File: config.mk
export PLATFORM = ihp-sg13g2
export DESIGN_NAME = sr_flag_arbiter
export DESIGN_NICKNAME = d
export VERILOG_FILES = /design/src/rtl/sr_arb_pkg.sv /design/src/rtl/sr_flag_cell.sv /design/src/rtl/sr_flag_arbiter.sv
export SDC_FILE = /design/constraint.sdc
export NUM_CORES = 1
export LEC_CHECK = 0
export BUFFER_PORTS_ARGS = -buffer_cell sg13g2_buf_2
export CORE_MARGIN = 22
export CORE_UTILIZATION = 51
export CTS_CLUSTER_SIZE = 8
export DETAILED_ROUTE_END_ITERATION = 12
export PLACE_DENSITY = 0.91
export SYNTH_ARGS = -nofsm -noshare
export SYNTH_HDL_FRONTEND = slang
export SYNTH_SLANG_ARGS = --single-unit
File: constraint.sdc
create_clock -name clk -period 1.6 [get_ports clk]
set_input_delay 0.16 -clock clk [delete_from_list [all_inputs] [get_ports clk]]
set_output_delay 0.16 -clock clk [all_outputs]
set_load 0.02 [all_outputs]
File: src/rtl/sr_arb_pkg.sv
// ---------------------------------------------------------------------------
// sr_arb_pkg
// Shared definitions for the SR flag arbiter slice.
//   CMD_SET / CMD_CLR : encoding of a requester's cmd_set bit.
//   clog2             : ceiling log2, used to size the pointer and to check
//                       that the flag index field can address every flag.
//   params_ok         : legal-range check for the arbiter parameters.
// ---------------------------------------------------------------------------
package sr_arb_pkg;

    localparam logic CMD_SET = 1'b1;
    localparam logic CMD_CLR = 1'b0;

    localparam int N_REQ_MIN  = 2;
    localparam int N_REQ_MAX  = 8;
    localparam int N_FLAG_MIN = 1;
    localparam int N_FLAG_MAX = 16;

    // Ceiling log2; clog2(1) = 0, clog2(5) = 3.
    function automatic int clog2(input int value);
        for (int i = 0; i < 31; i++) begin
            if ((1 << i) >= value) begin
                return i;
            end
        end
        return 31;
    endfunction

    // True when the requester count, flag count and index width are usable.
    function automatic bit params_ok(input int n_req, input int n_flag, input int idxw);
        return (n_req >= N_REQ_MIN) && (n_req <= N_REQ_MAX) &&
               (n_flag >= N_FLAG_MIN) && (n_flag <= N_FLAG_MAX) &&
               (idxw >= 1) && (idxw >= clog2(n_flag)) && (idxw <= 8);
    endfunction

endpackage

File: src/rtl/sr_flag_cell.sv
// ---------------------------------------------------------------------------
// sr_flag_cell
// One clocked SR status flag.
//   clk   : rising-edge clock
//   rst   : asynchronous active-high reset, clears q
//   s     : set pulse   (q <= 1 on the next edge)
//   r     : reset pulse (q <= 0 on the next edge)
//   q     : flag state
//   q_bar : complement of q
// s and r together hold the current state; the arbiter never drives that
// combination, the hold is only a safe fallback.
// ---------------------------------------------------------------------------
module sr_flag_cell (
    input  logic clk,
    input  logic rst,
    input  logic s,
    input  logic r,
    output logic q,
    output logic q_bar
);

    logic q_reg;

    always_ff @(posedge clk or posedge rst) begin
        if (rst) begin
            q_reg <= 1'b0;
        end else if (s && !r) begin
            q_reg <= 1'b1;
        end else if (r && !s) begin
            q_reg <= 1'b0;
        end
    end

    assign q     = q_reg;
    assign q_bar = ~q_reg;

endmodule

File: src/rtl/sr_flag_arbiter.sv
// ---------------------------------------------------------------------------
// sr_flag_arbiter
// Round-robin arbiter sharing a bank of SR flag cells among N_REQ
// requesters. One request is granted per cycle; the grant is turned into a
// registered single-cycle S or R pulse on the addressed cell.
//   clk     : rising-edge clock
//   rst     : asynchronous active-high reset
//   req     : per-requester request, held until acked
//   cmd_set : per-requester command, 1 = set flag, 0 = clear flag
//   idx     : per-requester flag index, requester i uses [i*IDXW +: IDXW]
//   ack     : combinational one-hot grant (zero while rst is high)
//   flag_s  : registered set pulses to the cell bank
//   flag_r  : registered reset pulses to the cell bank
//   q       : flag states
//   q_bar   : complemented flag states
//   err     : registered one-cycle pulse for a grant with idx >= N_FLAG
// ---------------------------------------------------------------------------
module sr_flag_arbiter
    import sr_arb_pkg::*;
#(
    parameter int N_REQ  = 4,
    parameter int N_FLAG = 8,
    parameter int IDXW   = 3
) (
    input  logic                  clk,
    input  logic                  rst,
    input  logic [N_REQ-1:0]      req,
    input  logic [N_REQ-1:0]      cmd_set,
    input  logic [N_REQ*IDXW-1:0] idx,
    output logic [N_REQ-1:0]      ack,
    output logic [N_FLAG-1:0]     flag_s,
    output logic [N_FLAG-1:0]     flag_r,
    output logic [N_FLAG-1:0]     q,
    output logic [N_FLAG-1:0]     q_bar,
    output logic                  err
);

    localparam int PTRW = (clog2(N_REQ) < 1) ? 1 : clog2(N_REQ);

    // Elaboration-time guard on the parameter set.
    if (!params_ok(N_REQ, N_FLAG, IDXW)) begin : g_param_check
        $error("sr_flag_arbiter: illegal parameters N_REQ=%0d N_FLAG=%0d IDXW=%0d",
               N_REQ, N_FLAG, IDXW);
    end

    // -----------------------------------------------------------------------
    // State
    // -----------------------------------------------------------------------
    logic [PTRW-1:0]   ptr_reg;
    logic [PTRW-1:0]   ptr_next;
    logic [N_FLAG-1:0] flag_s_reg;
    logic [N_FLAG-1:0] flag_r_reg;
    logic              err_reg;

    logic [N_FLAG-1:0] flag_s_next;
    logic [N_FLAG-1:0] flag_r_next;
    logic              err_next;

    // -----------------------------------------------------------------------
    // Per-requester views
    // -----------------------------------------------------------------------
    logic [IDXW-1:0] req_idx [N_REQ];
    // cand[k] is the requester examined k-th when searching from ptr_reg.
    logic [PTRW-1:0] cand    [N_REQ];

    for (genvar gi = 0; gi < N_REQ; gi++) begin : g_req
        assign req_idx[gi] = idx[gi*IDXW +: IDXW];
        assign cand[gi]    = PTRW'((int'(ptr_reg) + gi) % N_REQ);
    end

    // -----------------------------------------------------------------------
    // Round-robin search: first requesting candidate starting at ptr_reg.
    // -----------------------------------------------------------------------
    logic            grant_any;
    logic [PTRW-1:0] win;

    always_comb begin
        grant_any = 1'b0;
        win       = '0;
        for (int k = 0; k < N_REQ; k++) begin
            if (!grant_any && req[cand[k]]) begin
                grant_any = 1'b1;
                win       = cand[k];
            end
        end
    end

    // Reset is asynchronous, so the grant is gated by it combinationally:
    // nothing may be acked while the registers are being held clear.
    logic grant_valid;
    assign grant_valid = grant_any && !rst;

    for (genvar gi = 0; gi < N_REQ; gi++) begin : g_ack
        assign ack[gi] = grant_valid && (win == PTRW'(gi));
    end

    // -----------------------------------------------------------------------
    // Winner's command decode
    // -----------------------------------------------------------------------
    logic            win_cmd;
    logic [IDXW-1:0] win_idx;
    logic            in_range;

    assign win_cmd  = cmd_set[win];
    assign win_idx  = req_idx[win];
    assign in_range = int'(win_idx) < N_FLAG;

    // Only one flag can match win_idx and win_cmd selects exactly one of
    // S or R, so S and R can never be set together nor on two cells.
    for (genvar gi = 0; gi < N_FLAG; gi++) begin : g_decode
        logic hit;
        assign hit             = grant_valid && in_range && (int'(win_idx) == gi);
        assign flag_s_next[gi] = hit && (win_cmd == CMD_SET);
        assign flag_r_next[gi] = hit && (win_cmd == CMD_CLR);
    end

    assign err_next = grant_valid && !in_range;
    assign ptr_next = (int'(win) == N_REQ - 1) ? '0 : win + PTRW'(1);

    // -----------------------------------------------------------------------
    // Pulse and pointer registers. Pulses last exactly one cycle because
    // they are reloaded from the decode every cycle (zero when idle).
    // -----------------------------------------------------------------------
    always_ff @(posedge clk or posedge rst) begin
        if (rst) begin
            ptr_reg    <= '0;
            flag_s_reg <= '0;
            flag_r_reg <= '0;
            err_reg    <= 1'b0;
        end else begin
            flag_s_reg <= flag_s_next;
            flag_r_reg <= flag_r_next;
            err_reg    <= err_next;
            if (grant_valid) begin
                ptr_reg <= ptr_next;
            end
        end
    end

    assign flag_s = flag_s_reg;
    assign flag_r = flag_r_reg;
    assign err    = err_reg;

    // -----------------------------------------------------------------------
    // Flag cell bank
    // -----------------------------------------------------------------------
    for (genvar gi = 0; gi < N_FLAG; gi++) begin : g_cell
        sr_flag_cell u_cell (
            .clk   (clk),
            .rst   (rst),
            .s     (flag_s_reg[gi]),
            .r     (flag_r_reg[gi]),
            .q     (q[gi]),
            .q_bar (q_bar[gi])
        );
    end

endmodule

File: ihp-sg13g2_excerpts/config.mk
# From ihp-sg13g2/config.mk (excerpt)
# The design's config.mk overrides what is set with ?=.
export DONT_USE_CELLS += \
sg13g2_lgcp_1 \
sg13g2_sighold \
sg13g2_slgcp_1 \
sg13g2_dfrbp_2
export CORE_MARGIN ?= 17.5
export PLACE_DENSITY ?= 0.65
export MIN_ROUTING_LAYER    ?= Metal2
export MAX_ROUTING_LAYER    ?= Metal5
File: ihp-sg13g2_excerpts/tech.lef
# From ihp-sg13g2/lef/sg13g2_tech.lef (excerpt)
LAYER Metal2
  TYPE ROUTING ;
  DIRECTION VERTICAL ;
  PITCH 0.48 ;
  WIDTH 0.20 ;
END Metal2
LAYER Metal3
  TYPE ROUTING ;
  DIRECTION HORIZONTAL ;
  PITCH 0.42 ;
  WIDTH 0.20 ;
END Metal3
LAYER Metal4
  TYPE ROUTING ;
  DIRECTION VERTICAL ;
  PITCH 0.48 ;
  WIDTH 0.20 ;
END Metal4
LAYER Metal5
  TYPE ROUTING ;
  DIRECTION HORIZONTAL ;
  PITCH 0.42 ;
  WIDTH 0.20 ;
END Metal5
# From ihp-sg13g2/lef/sg13g2_stdcell.lef (excerpt)
SITE CoreSite
  CLASS CORE ;
  SIZE 0.48 BY 3.78 ;
END CoreSite
File: ihp-sg13g2_excerpts/setRC.tcl
# From ihp-sg13g2/setRC.tcl (excerpt)
# Resistance in kohm and capacitance in pF, per um of wire. Final timing uses extracted values instead.
set_layer_rc -layer Metal2 -resistance 2.53519E-03 -capacitance 1.69121E-04
set_layer_rc -layer Metal3 -resistance 1.54329E-03 -capacitance 1.82832E-04
set_layer_rc -layer Metal4 -resistance 6.31424E-04 -capacitance 1.66454E-04
set_layer_rc -layer Metal5 -resistance 6.84051E-04 -capacitance 8.57431E-05
set_wire_rc -signal -resistance 2.07259E-03 -capacitance 1.73072E-04
set_wire_rc -clock -resistance 2.48603E-03 -capacitance 1.44812E-04
File: ihp-sg13g2_excerpts/cells.lib
/* Excerpt of the cell library that the flow read, with its values unchanged. It holds, for a
   selection of cell families, the type with the most instances after synthesis (run 1). It also
   covers part of the worst setup path after layout (run 1). Delay tables are given for some arcs of
   that path. Where several tables fit an arc's edges, the slowest sets its delay; tables that set
   no delay on this path are left out. The other tables are samples, cut to their first index
   points. Other cells, attributes and tables are omitted. */
/* ihp-sg13g2/lib/sg13g2_stdcell_typ_1p20V_25C.lib */
library (sg13g2_stdcell_typ_1p20V_25C) {
  delay_model : table_lookup;
  capacitive_load_unit (1,pf);
  leakage_power_unit : "1pW";
  time_unit : "1ns";
  voltage_unit : "1V";
  nom_temperature : 25;
  nom_voltage : 1.2;
  operating_conditions (sg13g2_stdcell_typ_1p20V_25C) {
    process : 1;
    temperature : 25;
    voltage : 1.2;
  }
  lu_table_template (TIMING_DELAY_7x7ds1) {
    variable_1 : input_net_transition;
    variable_2 : total_output_net_capacitance;
  }
  power_lut_template (passive_POWER_7x1ds1) {
    variable_1 : input_transition_time;
  }
  cell (sg13g2_a21oi_1) {
    area : 9.072;
    cell_leakage_power : 114.477;
    pin (Y) {
      direction : "output";
      function : "!((A1*A2)+B1)";
      max_capacitance : 0.3;
    }
    pin (A1) {
      direction : "input";
      capacitance : 0.00301392;
    }
    pin (A2) {
      direction : "input";
      capacitance : 0.00304949;
    }
    pin (B1) {
      direction : "input";
      capacitance : 0.00287829;
    }
  }
  cell (sg13g2_and2_1) {
    area : 9.072;
    cell_leakage_power : 137.61;
    pin (X) {
      direction : "output";
      function : "(A*B)";
      max_capacitance : 0.3;
      timing () {
        related_pin : "A";
        timing_sense : positive_unate;
        timing_type : combinational;
        cell_rise (TIMING_DELAY_7x7ds1) {
          index_1 ("0.0186, 0.0966, 0.174, 0.3294, 0.6408, 1.263, 2.5074");
          index_2 ("0.001, 0.0234, 0.039, 0.0648, 0.108, 0.18, 0.3");
          values ( \
            "0.0662975, 0.135082, 0.178785, 0.250414, 0.370133, 0.569514, 0.901405", \
            "0.0984872, 0.168245, 0.211872, 0.283658, 0.403311, 0.603293, 0.934841", \
            "0.119611, 0.190195, 0.234048, 0.305842, 0.425474, 0.624939, 0.957404", \
            "0.149466, 0.222967, 0.266575, 0.337999, 0.457728, 0.657588, 0.989787", \
            "0.189275, 0.270038, 0.31354, 0.384691, 0.503639, 0.703789, 1.03538", \
            "0.24278, 0.336912, 0.380839, 0.4522, 0.570777, 0.769751, 1.10164", \
            "0.314294, 0.430414, 0.478318, 0.550556, 0.670703, 0.870141, 1.2022" \
          );
        }
      }
    }
    pin (A) {
      direction : "input";
      capacitance : 0.00254256;
    }
    pin (B) {
      direction : "input";
      capacitance : 0.00253612;
    }
  }
  cell (sg13g2_buf_1) {
    area : 7.2576;
    cell_leakage_power : 110.317;
    pin (X) {
      direction : "output";
      function : "A";
      max_capacitance : 0.3;
    }
    pin (A) {
      direction : "input";
      capacitance : 0.00226339;
    }
  }
  cell (sg13g2_dfrbpq_1) {
    area : 48.9888;
    cell_leakage_power : 510.516;
    pin (Q) {
      direction : "output";
      function : "IQ";
      max_capacitance : 0.3;
    }
    pin (CLK) {
      direction : "input";
      capacitance : 0.00276968;
      internal_power () {
        rise_power (passive_POWER_7x1ds1) {
          index_1 ("0.0186, 0.0966");
          values ( \
            "0.0110468, 0.0106605" \
          );
        }
      }
    }
    pin (D) {
      direction : "input";
      capacitance : 0.00141962;
    }
    pin (RESET_B) {
      direction : "input";
      capacitance : 0.00508666;
    }
    ff (IQ,IQN) {
      clear : "RESET_B'";
      clocked_on : "CLK";
      next_state : "D";
    }
  }
  cell (sg13g2_inv_1) {
    area : 5.4432;
    cell_leakage_power : 63.0032;
    pin (Y) {
      direction : "output";
      function : "!(A)";
      max_capacitance : 0.3;
    }
    pin (A) {
      direction : "input";
      capacitance : 0.00286745;
    }
  }
  cell (sg13g2_mux2_1) {
    area : 18.144;
    pin (X) {
      direction : "output";
      function : "(!S*A0)+(S*A1)";
      max_capacitance : 0.3;
      timing () {
        related_pin : "S";
        timing_sense : negative_unate;
        timing_type : combinational;
        when : "(A0 * !A1)";
        cell_fall (TIMING_DELAY_7x7ds1) {
          index_1 ("0.0186, 0.0966, 0.174, 0.3294, 0.6408, 1.263, 2.5074");
          index_2 ("0.001, 0.0234, 0.039, 0.0648, 0.108, 0.18, 0.3");
          values ( \
            "0.138607, 0.204684, 0.240811, 0.299048, 0.395457, 0.555442, 0.821987", \
            "0.171992, 0.237997, 0.274246, 0.332492, 0.428918, 0.58914, 0.855724", \
            "0.193266, 0.259153, 0.295551, 0.353757, 0.450214, 0.610351, 0.876965", \
            "0.223782, 0.289763, 0.326061, 0.384371, 0.480781, 0.640974, 0.90745", \
            "0.268417, 0.334422, 0.370815, 0.429111, 0.525507, 0.685743, 0.952196", \
            "0.330238, 0.396961, 0.433315, 0.491585, 0.588106, 0.748273, 1.01484", \
            "0.412935, 0.481315, 0.517845, 0.576458, 0.672935, 0.833431, 1.0999" \
          );
        }
      }
    }
    pin (A0) {
      direction : "input";
      capacitance : 0.00278055;
    }
    pin (A1) {
      direction : "input";
      capacitance : 0.00288461;
    }
    pin (S) {
      direction : "input";
      capacitance : 0.00505031;
    }
  }
}
==> Word-level counts from Yosys, hierarchy flattened <==
Cells that the tools add are included.
Widths: inputs -> output; s select.
{ "totals": {"ff_bits": 26, "out_inout_bits": 37} }
{ "classes": {"n_addsub": 4, "order_cmp": 6, "eq_ne": 11, "muxes": 38, "bitwise_logic": 10, "n_reduce_logical": 78} }
{ "op_table": {"columns": ["operator", "count"], "rows": [
  ["$logic_and 1x1->1", 48],
  ["$mux 1", 25],
  ["$logic_not 1->1", 20],
  ["$reduce_bool 2->1", 8],
  ["$lt 2x3->1 const B", 5],
  ["$eq 3x3->1 const B", 4],
  ["$bmux 1 s2", 5],
  ["$mux 2", 5],
  ["$not 1->1", 9],
  ["$bmux 3 s2", 1],
  ["$eq 3x2->1 const B", 2],
  ["$mux 3", 2],
  ["$add 2x1->2 const B", 2],
  ["$add 2x2->2 const B", 2],
  ["$eq 2x1->1 const B", 2],
  ["$eq 2x2->1 const B", 2],
  ["$eq 3x1->1 const B", 1],
  ["$ge 3x3->1 const B", 1],
  ["$logic_not 3->1", 1],
  ["$not 2->3", 1],
  ["$logic_not 2->1", 1]
]} }

==> Depth between registers and ports, before layout <==
Gate-level depths: netlist (run 1).
{ "depth": {"ltp_word": 19, "ltp_mapped": 8, "depth_no_buf": 6} }

==> Modules after synthesis <==
From an unflattened synthesis (run 1), not the netlist that was laid out.
{ "hier_totals": {"hier_cells": 145, "area_unflattened_um2": 2422.2} }
{ "modules_own_cells": {"columns": ["mod", "instances", "cells_each", "area_each_um2", "seq_area_each_um2"], "rows": [
  ["sr_flag_arbiter", 1, 97, 1725.5, 881.8],
  ["sr_flag_cell", 8, 6, 87.1, 49.0]
]} }

==> Worst setup path before layout (run 1) <==
No wires, ideal clock.
{ "synth_path": {"path_kind": "flip-flop to flip-flop", "startpoint": "register ptr_reg[1]", "endpoint": "register flag_r_reg[2] (netlist: flag_r[2])", "setup_ps": 117, "t_arrival_ps": 1182, "required_ps": 1483, "path_slack_ps": 301, "path_stages_with_launch": 9, "synth_period_minus_slack_ps": 1299, "cell_sequence": "dfrbpq_1 > inv_2 > mux2_1 > a221oi_1 > buf_4 > buf_4 > mux2_2 > a21oi_1 > and2_1"} }
{ "synth_via": {"elab_chain_cells": 19} }
{ "synth_rtl": {"columns": ["element", "line_no", "text"], "rows": [
  ["start, declared", "sr_flag_arbiter.sv:49", "logic [PTRW-1:0] ptr_reg;"],
  ["start signal, assigned", "sr_flag_arbiter.sv:135", "ptr_reg <= ptr_next;"],
  ["parallel branches: the longest is 18 deep, another holds $add 2x1->2", null, null],
  ["$logic_and 1x1->1 *", "sr_flag_arbiter.sv:114", "assign flag_r_next[gi] = hit && (win_cmd == CMD_CLR);"],
  ["via flag_r_next[2]", "sr_flag_arbiter.sv:56", "logic [N_FLAG-1:0] flag_r_next;"],
  ["end signal, assigned", "sr_flag_arbiter.sv:132", "flag_r_reg <= flag_r_next;"],
  ["end, declared", "sr_flag_arbiter.sv:52", "logic [N_FLAG-1:0] flag_r_reg;"]
]} }
Mark *: on every way through the listed nets, which the timed path passes. The select of a mux whose other input is x is not followed.
A chain may end at the register's enable or synchronous reset.

==> Final worst setup path (run 1) <==
{ "layout_path": {"startpoint": "register ptr_reg[1]", "endpoint": "register flag_s_reg[5] (netlist: flag_s[5])"} }
{ "layout_via": {"elab_chain_cells": 19} }
{ "layout_rtl": {"columns": ["element", "line_no", "text"], "rows": [
  ["parallel branches: the longest is 18 deep, another holds $add 2x1->2", null, null],
  ["$logic_and 1x1->1 *", "sr_flag_arbiter.sv:113", "assign flag_s_next[gi] = hit && (win_cmd == CMD_SET);"],
  ["via flag_s_next[5]", "sr_flag_arbiter.sv:55", "logic [N_FLAG-1:0] flag_s_next;"],
  ["end signal, assigned", "sr_flag_arbiter.sv:131", "flag_s_reg <= flag_s_next;"],
  ["end, declared", "sr_flag_arbiter.sv:51", "logic [N_FLAG-1:0] flag_s_reg;"]
]} }
Marks and branches as above.

==> The excerpt's cells in the synthesized netlist (run 1) <==
{ "synth_cell_usage": {"columns": ["cell", "count", "area_um2"], "rows": [
  ["buf_1", 34, 246.8],
  ["dfrbpq_1", 26, 1273.7],
  ["inv_1", 24, 130.6],
  ["and2_1", 16, 145.2],
  ["a21oi_1", 14, 127.0],
  ["mux2_1", 3, 54.4],
  ["other types (20)", 63, 772.9],
  ["all cells", 180, 2750.6]
]} }

==> Slew, load and delay along the final worst setup path (run 1) <==
With extracted wires. A load is pins plus wire; the timer also models wire resistance, so a delay can differ from the table's value at that load.
{ "layout_launch": {"path_kind": "flip-flop to flip-flop", "launch_clk_at_ns": 0.1854} }
{ "layout_arcs": {"columns": ["cell", "pins", "edges", "input_wire_delay_ns", "input_transition_ns", "fanout", "output_load_pF", "arc_delay_ns"], "rows": [
  ["dfrbpq_2", "CLK->Q", "rise->fall", 0.0000, 0.0439, 4, 0.0223, 0.2078],
  ["inv_2", "A->Y", "fall->rise", 0.0004, 0.0468, 3, 0.0144, 0.0458],
  ["mux2_1", "S->X", "rise->fall", 0.0001, 0.0400, 1, 0.0057, 0.1617],
  ["a221oi_1", "B2->Y", "fall->rise", 0.0001, 0.0421, 2, 0.0099, 0.1957],
  ["buf_4", "A->X", "rise->rise", 0.0002, 0.1858, 4, 0.0178, 0.1598],
  ["buf_1", "A->X", "rise->rise", 0.0001, 0.0417, 4, 0.0262, 0.1331],
  ["mux2_1", "S->X", "rise->fall", 0.0002, 0.1128, 2, 0.0155, 0.2191],
  ["a21oi_2", "A2->Y", "fall->rise", 0.0002, 0.0719, 4, 0.0212, 0.1307],
  ["and2_1", "A->X", "rise->rise", 0.0002, 0.1134, 1, 0.0054, 0.1168]
]} }
{ "layout_path_end": {"t_arrival_ns": 1.5576, "required_ns": 1.6716, "path_slack_ns": 0.1140} }

==> results.tsv, run 1 <==
stage	metric	value	unit
synth	synth_nets	202	
min_path	hold_path_end	g_cell[6].u_cell.q	
timing	drv_fanout	0	
grt	grt_overflow	0	
setup_path	r2r_start	ptr_reg[1]	
routing	drt_pass1_iterations	4	
clock_network	cts.sinks	26	
setup_path	crit_top_cell	mux2_1	
routing	wl	5200	um
setup_path	slowest_stage	mux2_1	
setup_path	crit_chain	inv_2, mux2_1, a221oi_1, buf_4, buf_1, mux2_1, a21oi_2, and2_1	
setup_path	reg2reg_depth	8	
floorplanning	core-area	0.00524	mm2
setup_path	cp-end-kind	flop	
place	dp_hpwl	4460	um
min_path	hold_depth	2	
synth	synthDistinctLibCells	26	
grt	antenna_found_initial	0	
synth	synth_area	0.00275	mm2
min_path	holdCritStartpoint	flag_s[6]	
synth	ys_top_cells_by_area	dfrbpq_1 46%, buf_1 9.0%, mux4_1 5.5%, and2_1 5.3%, inv_1 4.7%	
finish	drive_gt1_frac	0.369	
timing	whs	284	ps
pwr	power_density	673	mW/mm2
timing	finClkSkew	0.959	ps
floorplanning	die_h	117	um
routing	drc_errors	0	
floorplanning	die_w	117	um
timing	setup-violations-final	0	
clock_network	h-tree-depth	2	
timing	max_freq	673	MHz
clock_network	cts_tree	built	
setup_path	slowest_delay	220	ps
synth	ys_top_cells_by_count	34 x buf_1, 26 x dfrbpq_1, 24 x inv_1, 16 x and2_1, 14 x a21oi_1	
finish	synthToLayoutAreaGrowth	16.7	%
synth	ys_warn_count	1	
finish	diodes	0	
synth	synth_flop_cell	dfrbpq_1	
grt	grt_pass1_vias	1225	
routing	viasPerCell	5.36	
grt	grtUsageTotal	0.0514	
setup_path	r2r_end	flag_s[5]	
setup_path	required	1670	ps
finish	final_area	0.00321	mm2
clock_network	clkTransAtPathRegs	40	ps
timing	slew_headroom	0.895	
routing	num_vias	1191	
timing	fin_crit	1490	ps
clock_network	clk_path_buf_depth	2	
timing	hold_viol	0	
synth	postSynthAreaPerCell	15.3	um2
grt	grt_pass1_wl	7910	um
setup_path	crit_type	flop to flop	
setup_path	r2r_slack	110	ps
place	gp_congestion	0.578	
synth	synth.top_cell.area_share	0.463	
timing	rsz0062_at_grt	yes	
floorplanning	fp.dieArea	0.0138	mm2
clock_network	clock_latency	190	ps
floorplanning	n_tap_cell	0	
finish	final_nets	244	
routing	wl_per_cell	23.4	um
synth	syn-instance-count	180	
clock_network	cts_hold_buf	0	
timing	maxSlewViolCount	0	
floorplanning	ios	59	
timing	worst_pin_slew	263	ps
run	cap_violations	0	
synth	synth_most_common_cell	buf_1	
routing	drtAntennaViolNets	0	
routing	drtIter0Drc	59	
clock_network	cts_buffers	5	
floorplanning	start_util	0.525	
outcome	outcome	finished clean	
synth	synth_top_area_cell	dfrbpq_1	
floorplanning	rows	19	
synth	ys_ff_latch	26	
min_path	min_path_type	flop to flop	
setup_path	crit_fanout	4	
synth	ys_seq_area_frac	0.463	
grt	grt_max_degree	9	
setup_path	crit_arrival	1560	ps
setup_path	worst_setup_path_start_kind	flop	
pwr	peakVddDrop	3300	uV
timing	post-route-period-util	0.929	
clock_network	clockRootBuffer	buf_4	
place	port_buffers	57	
pwr	p_leak	146	nW
place	dpl-instance-area	0.00307	mm2
==> layer usage <==
layer | global-route usage | routed length (um)
Metal2 | 0.131 | 2790
Metal3 | 0.0806 | 2350
Metal4 | 0 | 65
Metal5 | 0 | 0
==> per-stage QoR <==
step	setup WS, ps	util	setup TNS (ps)	instances	power [mW]
3_3_place_gp	144	0.585	0	212	1.87
2_1_floorplan	301	-	0	180	1.71
3_5_place_dp	113	0.585	0	212	1.90
4_1_cts	1.27	0.602	0	219	2.15
5_1_grt	-1.72	0.613	-1.72	222	2.26
6_report	114	0.613	0	222	2.16
==> timing repair <==
action                     in CTS  in global routing
setup endpoints to repair       1                 14
setup buffers                   0                  3
pin swaps                       0                  1
gates cloned                    0                  0
resized for setup               2                  8
==> report_power, final <==
group          total [mW]  switching [mW]  internal, mW
logic               0.778           0.433         0.345
clock network       0.244           0.125         0.119
registers            1.14          0.0577          1.08
total                2.16           0.616          1.54
==> kinds of logic (layout without fill, tap and decap cells) <==
group	after synthesis	count (layout)	share of synthesized area
buffers and inverters	62	104	0.156
and+or+nand+nor	54	54	0.189
AOI/OAI and AO/OA	27	27	0.0950
DFF	26	26	0.463
muxes	9	9	0.0897
other	1	1	0.00264
xor gates and xnor gates	1	1	0.00528
==> worst max-delay path, delay by kind of cell, from the launching register on <==
kind | cells | cell delay [ps]
AND/OR/NAND/NOR | 1 | 120
AO/OA/AOI/OAI | 2 | 330
buffers and inverters | 3 | 340
multiplexers | 2 | 380
flip-flops | 1 | 210
==> final cells by class <==
cell class | count | area (um2)
tie | 1 | 7.26
fill | 280 | 2030
clock inverter | 2 | 10.9
sequential | 26 | 1280
multi-input combinational | 91 | 1070
timing repair buffer | 72 | 639
clock buffer | 5 | 72.6
inverter | 25 | 138
==> how the worst max path moves through the flow <==
stage / startpoint / to / slack (ps) / cells past startpoint
global route: ptr_reg[1] / flag_s[1] / -2 / 8
finish: ptr_reg[1] / flag_s[5] / 110 / 8
floorplan: ptr_reg[1] / flag_r[2] / 300 / 8
detailed placement: req[1] / flag_s[5] / 110 / 8
CTS: ptr_reg[1] / ack[3] / 1 / 8
global placement: req[1] / ack[3] / 140 / 9
==> layout by cell type, fill, tap and decap left out <==
cell type,netlist,final
buf_2,0,60
nand3b_1,4,4
a21oi_2,1,3
nor4_1,1,1
nand2b_1,5,5
nand2_1,3,2
inv_1,24,26
and2_1,16,16
nor2b_1,5,5
mux2_1,3,3
and2_2,1,1
nor2_2,1,2
nor4_2,1,1
nor2_1,5,4
xnor2_1,1,1
buf_4,3,6
nor2b_2,3,3
dfrbpq_1,26,25
a221oi_1,2,2
a21oi_1,14,12
o21ai_1,10,10
mux2_2,2,2
nand2_2,0,1
mux4_1,4,4
tielo,1,1
nor3_1,9,8
buf_1,34,11
dfrbpq_2,0,1
inv_2,1,1
nor3_2,0,1
No activity file was read; power rests on OpenSTA's default activity.
==> run 2, diff against run 1 <==
Settings changed: BUFFER_PORTS_ARGS -buffer_cell sg13g2_buf_2 to not set, CORE_UTILIZATION 51 to 60, DONT_BUFFER_PORTS set to 1, PLACE_DENSITY 0.91 to 0.89.
==> run 2 against run 1 <==
  * Non-clock buffer count shrank 61
  * Global-route usage grew 0.14 points
  * Clock-buffer cell count is the same
  * Die area shrank 9.5%
  * Clock power shrank 22%
  * Register-to-register slack lost 20 ps
  * Via count shrank 15%
  * Largest cell class unchanged
  * Largest power group unchanged
  * Critical path depth is the same
==> results.tsv, run 2 (synthesis results as in run 1) <==
stage	metric	value	unit	change
setup_path	crit_type	flop to flop		unchanged
timing	post-route-period-util	0.941		was 0.929
finish	final_nets	183		was 244
routing	drc_errors	0		unchanged
clock_network	clockRootBuffer	buf_2		was buf_4
timing	fin_crit	1510	ps	was 1490 ps
min_path	hold_path_end	ptr_reg[1]		was g_cell[6].u_cell.q
floorplanning	die_h	112	um	was 117 um
clock_network	h-tree-depth	2		unchanged
clock_network	cts_resized	0		was 2
setup_path	crit_arrival	1590	ps	was 1560 ps
timing	drv_fanout	0		unchanged
grt	grt_overflow	0		unchanged
timing	worst_slack	94.0	ps	was 114 ps
pwr	power_density	729	mW/mm2	was 673 mW/mm2
grt	grt_pass1_wl	7150	um	was 7910 um
routing	viasPerCell	6.31		was 5.36
clock_network	clk_path_buf_depth	2		unchanged
pwr	p_leak	119	nW	was 146 nW
setup_path	r2r_start	ptr_reg[1]		unchanged
floorplanning	die_w	112	um	was 117 um
finish	fillers	225		was 280
routing	drtIter0Drc	99		was 59
clock_network	cts_setup_buffers	0		unchanged
setup_path	required	1690	ps	was 1670 ps
routing	wl	4700	um	was 5200 um
floorplanning	rows	17		was 19
setup_path	crit_fanout	8		was 4
routing	highest_layer	Metal4		unchanged
grt	grt_max_degree	12		was 9
floorplanning	start_util	0.637		was 0.525
finish	drive_gt1_frac	0.0994		was 0.369
place	pre_cts_slack	114	ps	was 113 ps
floorplanning	ios	59		unchanged
finish	layout_common_cells	26 x inv_1, 26 x dfrbpq_1, 16 x and2_1, 14 x a21oi_1		was 60 x buf_2, 26 x inv_1, 25 x dfrbpq_1, 16 x and2_1, 12 x a21oi_1
place	port_buffers	0		was 57
floorplanning	core-area	0.00432	mm2	was 0.00524 mm2
setup_path	reg2reg_depth	8		unchanged
finish	synthToLayoutAreaGrowth	-5.54	%	was 16.7%
clock_network	cts_hold_buf	0		unchanged
grt	grtUsageTotal	0.0528		was 0.0514
floorplanning	fp.dieArea	0.0125	mm2	was 0.0138 mm2
outcome	outcome	finished clean		unchanged
routing	dr_wl_metal3	2370	um	was 2350 um
setup_path	critical_path.startpoint	ptr_reg[1]		unchanged
place	gp_congestion	0.615		was 0.578
pwr	peakVddDrop	2690	uV	was 3300 uV
setup_path	worst_setup_path_start_kind	flop		unchanged
clock_network	clkTransAtPathRegs	80	ps	was 40 ps
timing	finClkSkew	7.31	ps	was 0.959 ps
timing	slew_headroom	0.899		was 0.895
timing	maxSlewViolCount	0		unchanged
setup_path	r2r_slack	90	ps	was 110 ps
timing	rsz0062_at_grt	yes		unchanged
setup_path	cp-end-kind	flop		unchanged
grt	grt_pass1_vias	1063		was 1225
finish	fin_util	0.602		was 0.613
routing	wl_metal4	50	um	was 65 um
routing	num_vias	1016		was 1191
timing	worst_pin_slew	254	ps	was 263 ps
grt	antenna_found_initial	0		unchanged
clock_network	cts.sinks	26		unchanged
run	cap_violations	0		unchanged
routing	drtAntennaViolNets	0		unchanged
min_path	min_path_type	input pin to flop		was flop to flop
timing	hold_viol	0		unchanged
routing	wl_per_cell	29.2	um	was 23.4 um
min_path	hold_depth	3		was 2
timing	max_freq	664	MHz	was 673 MHz
clock_network	clock_latency	200	ps	was 190 ps
floorplanning	n_tap_cell	0		unchanged
timing	setup-violations-final	0		unchanged
setup_path	r2r_end	flag_r[0]		was flag_s[5]
pwr	total_power	1.89	mW	was 2.16 mW
clock_network	cts_tree	built		unchanged
clock_network	cts_buffers	5		unchanged
finish	diodes	0		unchanged
place	dp_hpwl	4030	um	was 4460 um
routing	drt_pass1_iterations	4		unchanged
min_path	holdCritStartpoint	rst		was flag_s[6]
routing	wl_metal2	2280	um	was 2790 um
## run 2: cell types whose count changed in the layout (fill, tap and decap cells not counted), sizes merged
cell,before,now
buf,77,16
## run 2: layer usage
layer,up-vias,global-route usage
Metal1,532,-
Metal2,473,0.127
Metal3,11,0.0889
Metal4,0,0
Metal5,-,0
## run 2: per-stage QoR
stage	hold WS (ps)	instance area [um2]	TNS, ps	instances
finish	150	2600	0	161
global route	141	2600	-69.9	161
CTS	134	2600	0	161
detailed placement	346	2540	0	154
global placement	335	2540	0	154
floorplan	257	2750	0	180
## run 2: area by class of cell
cell class | count | area, um2 | area share
sequential | 26 | 1270 | 0.490
multi-input combinational | 91 | 1040 | 0.401
inverter | 25 | 138 | 0.0531
timing repair buffer | 11 | 81.6 | 0.0314
clock buffer | 5 | 45.4 | 0.0175
clock inverter | 2 | 10.9 | 0.00419
tie | 1 | 7.26 | 0.00279
## run 2: worst max-delay path: stages, from the launching register on
cell and delay (ps):
dfrbpq_1 230, inv_2 60, mux2_1 160, a221oi_1 170, buf_2 200, buf_1 120
mux4_1 190, nor2_1 140, and2_1 120
## run 2: power by group
part | internal [mW] | switching [mW]
sequential | 1.07 | 0.149
clock | 0.0666 | 0.124
combinational | 0.202 | 0.281
## run 2: worst max-delay path by stage
stage                            to  slack (ps)  cells past startpoint
after floorplan           flag_r[2]         300                      8
after global placement    flag_r[0]         220                      8
after detailed placement  flag_r[2]         110                      8
after CTS                 flag_s[2]          90                      7
after global routing      flag_r[1]         -10                      7
final                     flag_r[0]          90                      8
==> run 3, diff against run 2 <==
Settings changed: CORE_UTILIZATION 60 to 56, PLACE_DENSITY 0.89 to 0.87, RECOVER_POWER set to 100.
Clock period 1.6 ns to 1.3 ns, I/O delays scaled along.
==> run 3 against run 2 <==
  * The flow now finishes with violations (negative setup slack)
  * Non-clock buffer count is 21 higher
  * Clock skew is 3.3 ps lower
  * Design area is 12% higher
  * First-iteration DRC count is 9.1% lower
  * Clock-buffer cell count stayed put
==> results.tsv, run 3 (synthesis results as in run 1) <==
stage	metric	value	unit	change
floorplanning	n_tap_cell	0		unchanged
place	gp_congestion	0.610		was 0.615
floorplanning	die_w	114	um	was 112 um
timing	slew_headroom	0.878		was 0.899
timing	worst_slack	-91.9	ps	was 94.0 ps
routing	num_vias	1140		was 1016
grt	grt-busiest-layer	Metal2		unchanged
pwr	total_power	2.60	mW	was 1.89 mW
pwr	peakVddDrop	5830	uV	was 2690 uV
setup_path	r2r_slack	-90	ps	was 90 ps
setup_path	slowest_stage	mux4_1		was dfrbpq_1
pwr	p_leak	132	nW	was 119 nW
finish	layout_common_cells	26 x inv_1, 24 x dfrbpq_1, 18 x buf_1, 16 x and2_1		was 26 x inv_1, 26 x dfrbpq_1, 16 x and2_1, 14 x a21oi_1
routing	wl_per_cell	29.4	um	was 29.2 um
timing	rsz0062_at_grt	yes		unchanged
timing	drv_fanout	0		unchanged
grt	use_metal4	0		unchanged
clock_network	clock_latency	200	ps	about the same
floorplanning	fp.dieArea	0.0130	mm2	was 0.0125 mm2
clock_network	cts_tree	built		unchanged
setup_path	crit_type	flop to flop		unchanged
setup_path	crit_fanout	4		was 8
pwr	swShare	0.292		was 0.293
clock_network	h-tree-depth	2		unchanged
grt	grtUsageTotal	0.0595		was 0.0528
run	cap_violations	0		unchanged
clock_network	clockRootBuffer	buf_4		was buf_2
finish	final_common_cell	inv_1		
min_path	min_path_type	input pin to flop		unchanged
pwr	p_clk_frac	0.119		was 0.101
floorplanning	ios	59		unchanged
grt	use_metal2	0.153		was 0.127
place	pre_cts_slack	-109	ps	was 114 ps
routing	drtIter0Drc	90		was 99
pwr	power_density	893	mW/mm2	was 729 mW/mm2
setup_path	cp-end-kind	flop		unchanged
place	dp_hpwl	4320	um	was 4030 um
timing	maxSlewViolCount	0		unchanged
routing	wl	5360	um	was 4700 um
grt	grt_max_degree	12		unchanged
grt	grt_overflow	0		unchanged
place	port_buffers	0		unchanged
setup_path	crit_arrival	1470	ps	was 1590 ps
finish	fin_cells	182		was 161
timing	max_freq	718	MHz	was 664 MHz
clock_network	cts_buffers	5		unchanged
finish	final_nets	204		was 183
floorplanning	die_h	114	um	was 112 um
outcome	outcome	finished, violations left		was finished clean
outcome	violations	negative setup slack		
clock_network	clk_path_buf_depth	2		unchanged
routing	drc_errors	0		unchanged
timing	setup-violations-final	18		was 0
routing	drt_pass1_iterations	4		unchanged
finish	synthToLayoutAreaGrowth	6.00	%	was -5.54%
timing	fin_crit	1390	ps	was 1510 ps
timing	finClkSkew	3.97	ps	was 7.31 ps
grt	use_metal3	0.0928		was 0.0889
floorplanning	start_util	0.581		was 0.637
finish	drive_gt1_frac	0.231		was 0.0994
routing	drtAntennaViolNets	0		unchanged
clock_network	clkTransAtPathRegs	40	ps	was 80 ps
grt	grt_pass1_wl	8180	um	was 7150 um
finish	diodes	0		unchanged
clock_network	cts.sinks	26		unchanged
pwr	power_frac_seq	0.580		was 0.644
timing	post-route-period-util	1.07		was 0.941
finish	fillers	233		was 225
timing	worst_pin_slew	305	ps	was 254 ps
routing	viasPerCell	6.26		was 6.31
setup_path	slowest_delay	240	ps	was 230 ps
grt	grt_pass1_vias	1161		was 1063
pwr	power.switching	0.759	mW	was 0.555 mW
place	placed_cells	164		was 154
pwr	p_int	1.84	mW	was 1.34 mW
setup_path	crit_chain	buf_2, nand2_2, a221oi_1, nor2_2, buf_8, mux4_1, nor2b_2, and2_1		was inv_2, mux2_1, a221oi_1, buf_2, buf_1, mux4_1, nor2_1, and2_1
floorplanning	rows	18		was 17
floorplanning	core-area	0.00474	mm2	was 0.00432 mm2
clock_network	cts_hold_buf	0		unchanged
setup_path	worst_setup_path_start_kind	flop		unchanged
grt	antenna_found_initial	0		unchanged
setup_path	required	1380	ps	was 1690 ps
pwr	combPwrFrac	0.301		was 0.255
timing	hold_viol	0		unchanged
finish	fin_util	0.616		was 0.602
==> run 3: cell count changes in the layout (fill, tap and decap cells not counted), sizes merged <==
| cell | previous run | this run |
|---|---|---|
| buf | 16 | 37 |
==> run 3: final timing paths <==
kind / cells past startpoint / to / start
max in group asynchronous: 2 / g_cell[6].u_cell.q / rst
min in group asynchronous: 1 / ptr_reg[0] / rst
max: 8 / flag_r[7] / ptr_reg[1]
min reg2reg: 2 / g_cell[5].u_cell.q / flag_s[5]
max reg2reg: 8 / flag_r[7] / ptr_reg[1]
min: 3 / ptr_reg[1] / rst
==> run 3: metal layers <==
metal / share of wire / up-vias / wire [um]
Metal2: 0.49 / 533 / 2640
Metal3: 0.48 / 27 / 2590
Metal1: - / 580 / -
Metal4: 0.024 / 0 / 128
Metal5: 0 / - / 0
==> run 3: worst max-delay path: cells and delay by family (launching register included) <==
family | cells | cell delay, ps
muxes | 1 | 240
buffers and inverters | 2 | 190
AOI/OAI and AO/OA | 1 | 190
and+or+nand+nor | 4 | 460
DFF | 1 | 200
==> run 3: timing repair <==
item                       4_1_cts  5_1_grt
pin swaps                       11        9
resized for setup               17        5
setup endpoints to repair       20       20
setup buffers                    8        3
==> run 3: layout make-up <==
cell class | instances | area (um2) | share of cell area
Inverter | 25 | 138 | 0.0473
Multi-Input combinational cell | 91 | 1100 | 0.376
Clock inverter | 2 | 10.9 | 0.00373
Tie cell | 1 | 7.26 | 0.00249
Clock buffer | 5 | 72.6 | 0.0249
Timing Repair Buffer | 32 | 312 | 0.107
Sequential cell | 26 | 1280 | 0.438
==> run 3: power groups by stage <==
stage / clock network (mW) / logic (mW) / registers, mW
floorplan: 0 / 0.715 / 1.39
CTS: 0.323 / 0.758 / 1.52
finish: 0.310 / 0.783 / 1.51
global route: 0.345 / 0.848 / 1.53
global placement: 0 / 0.629 / 1.52
detailed placement: 0 / 0.661 / 1.53
==> run 3: stage by stage <==
step	setup TNS [ps]	cell area (um2)	hold slack, ps
finish	-1330	2920	132
global route	-3160	2920	141
CTS	-1380	2870	123
detailed placement	-1550	2630	325
global placement	-132	2630	324
floorplan	0	2750	257
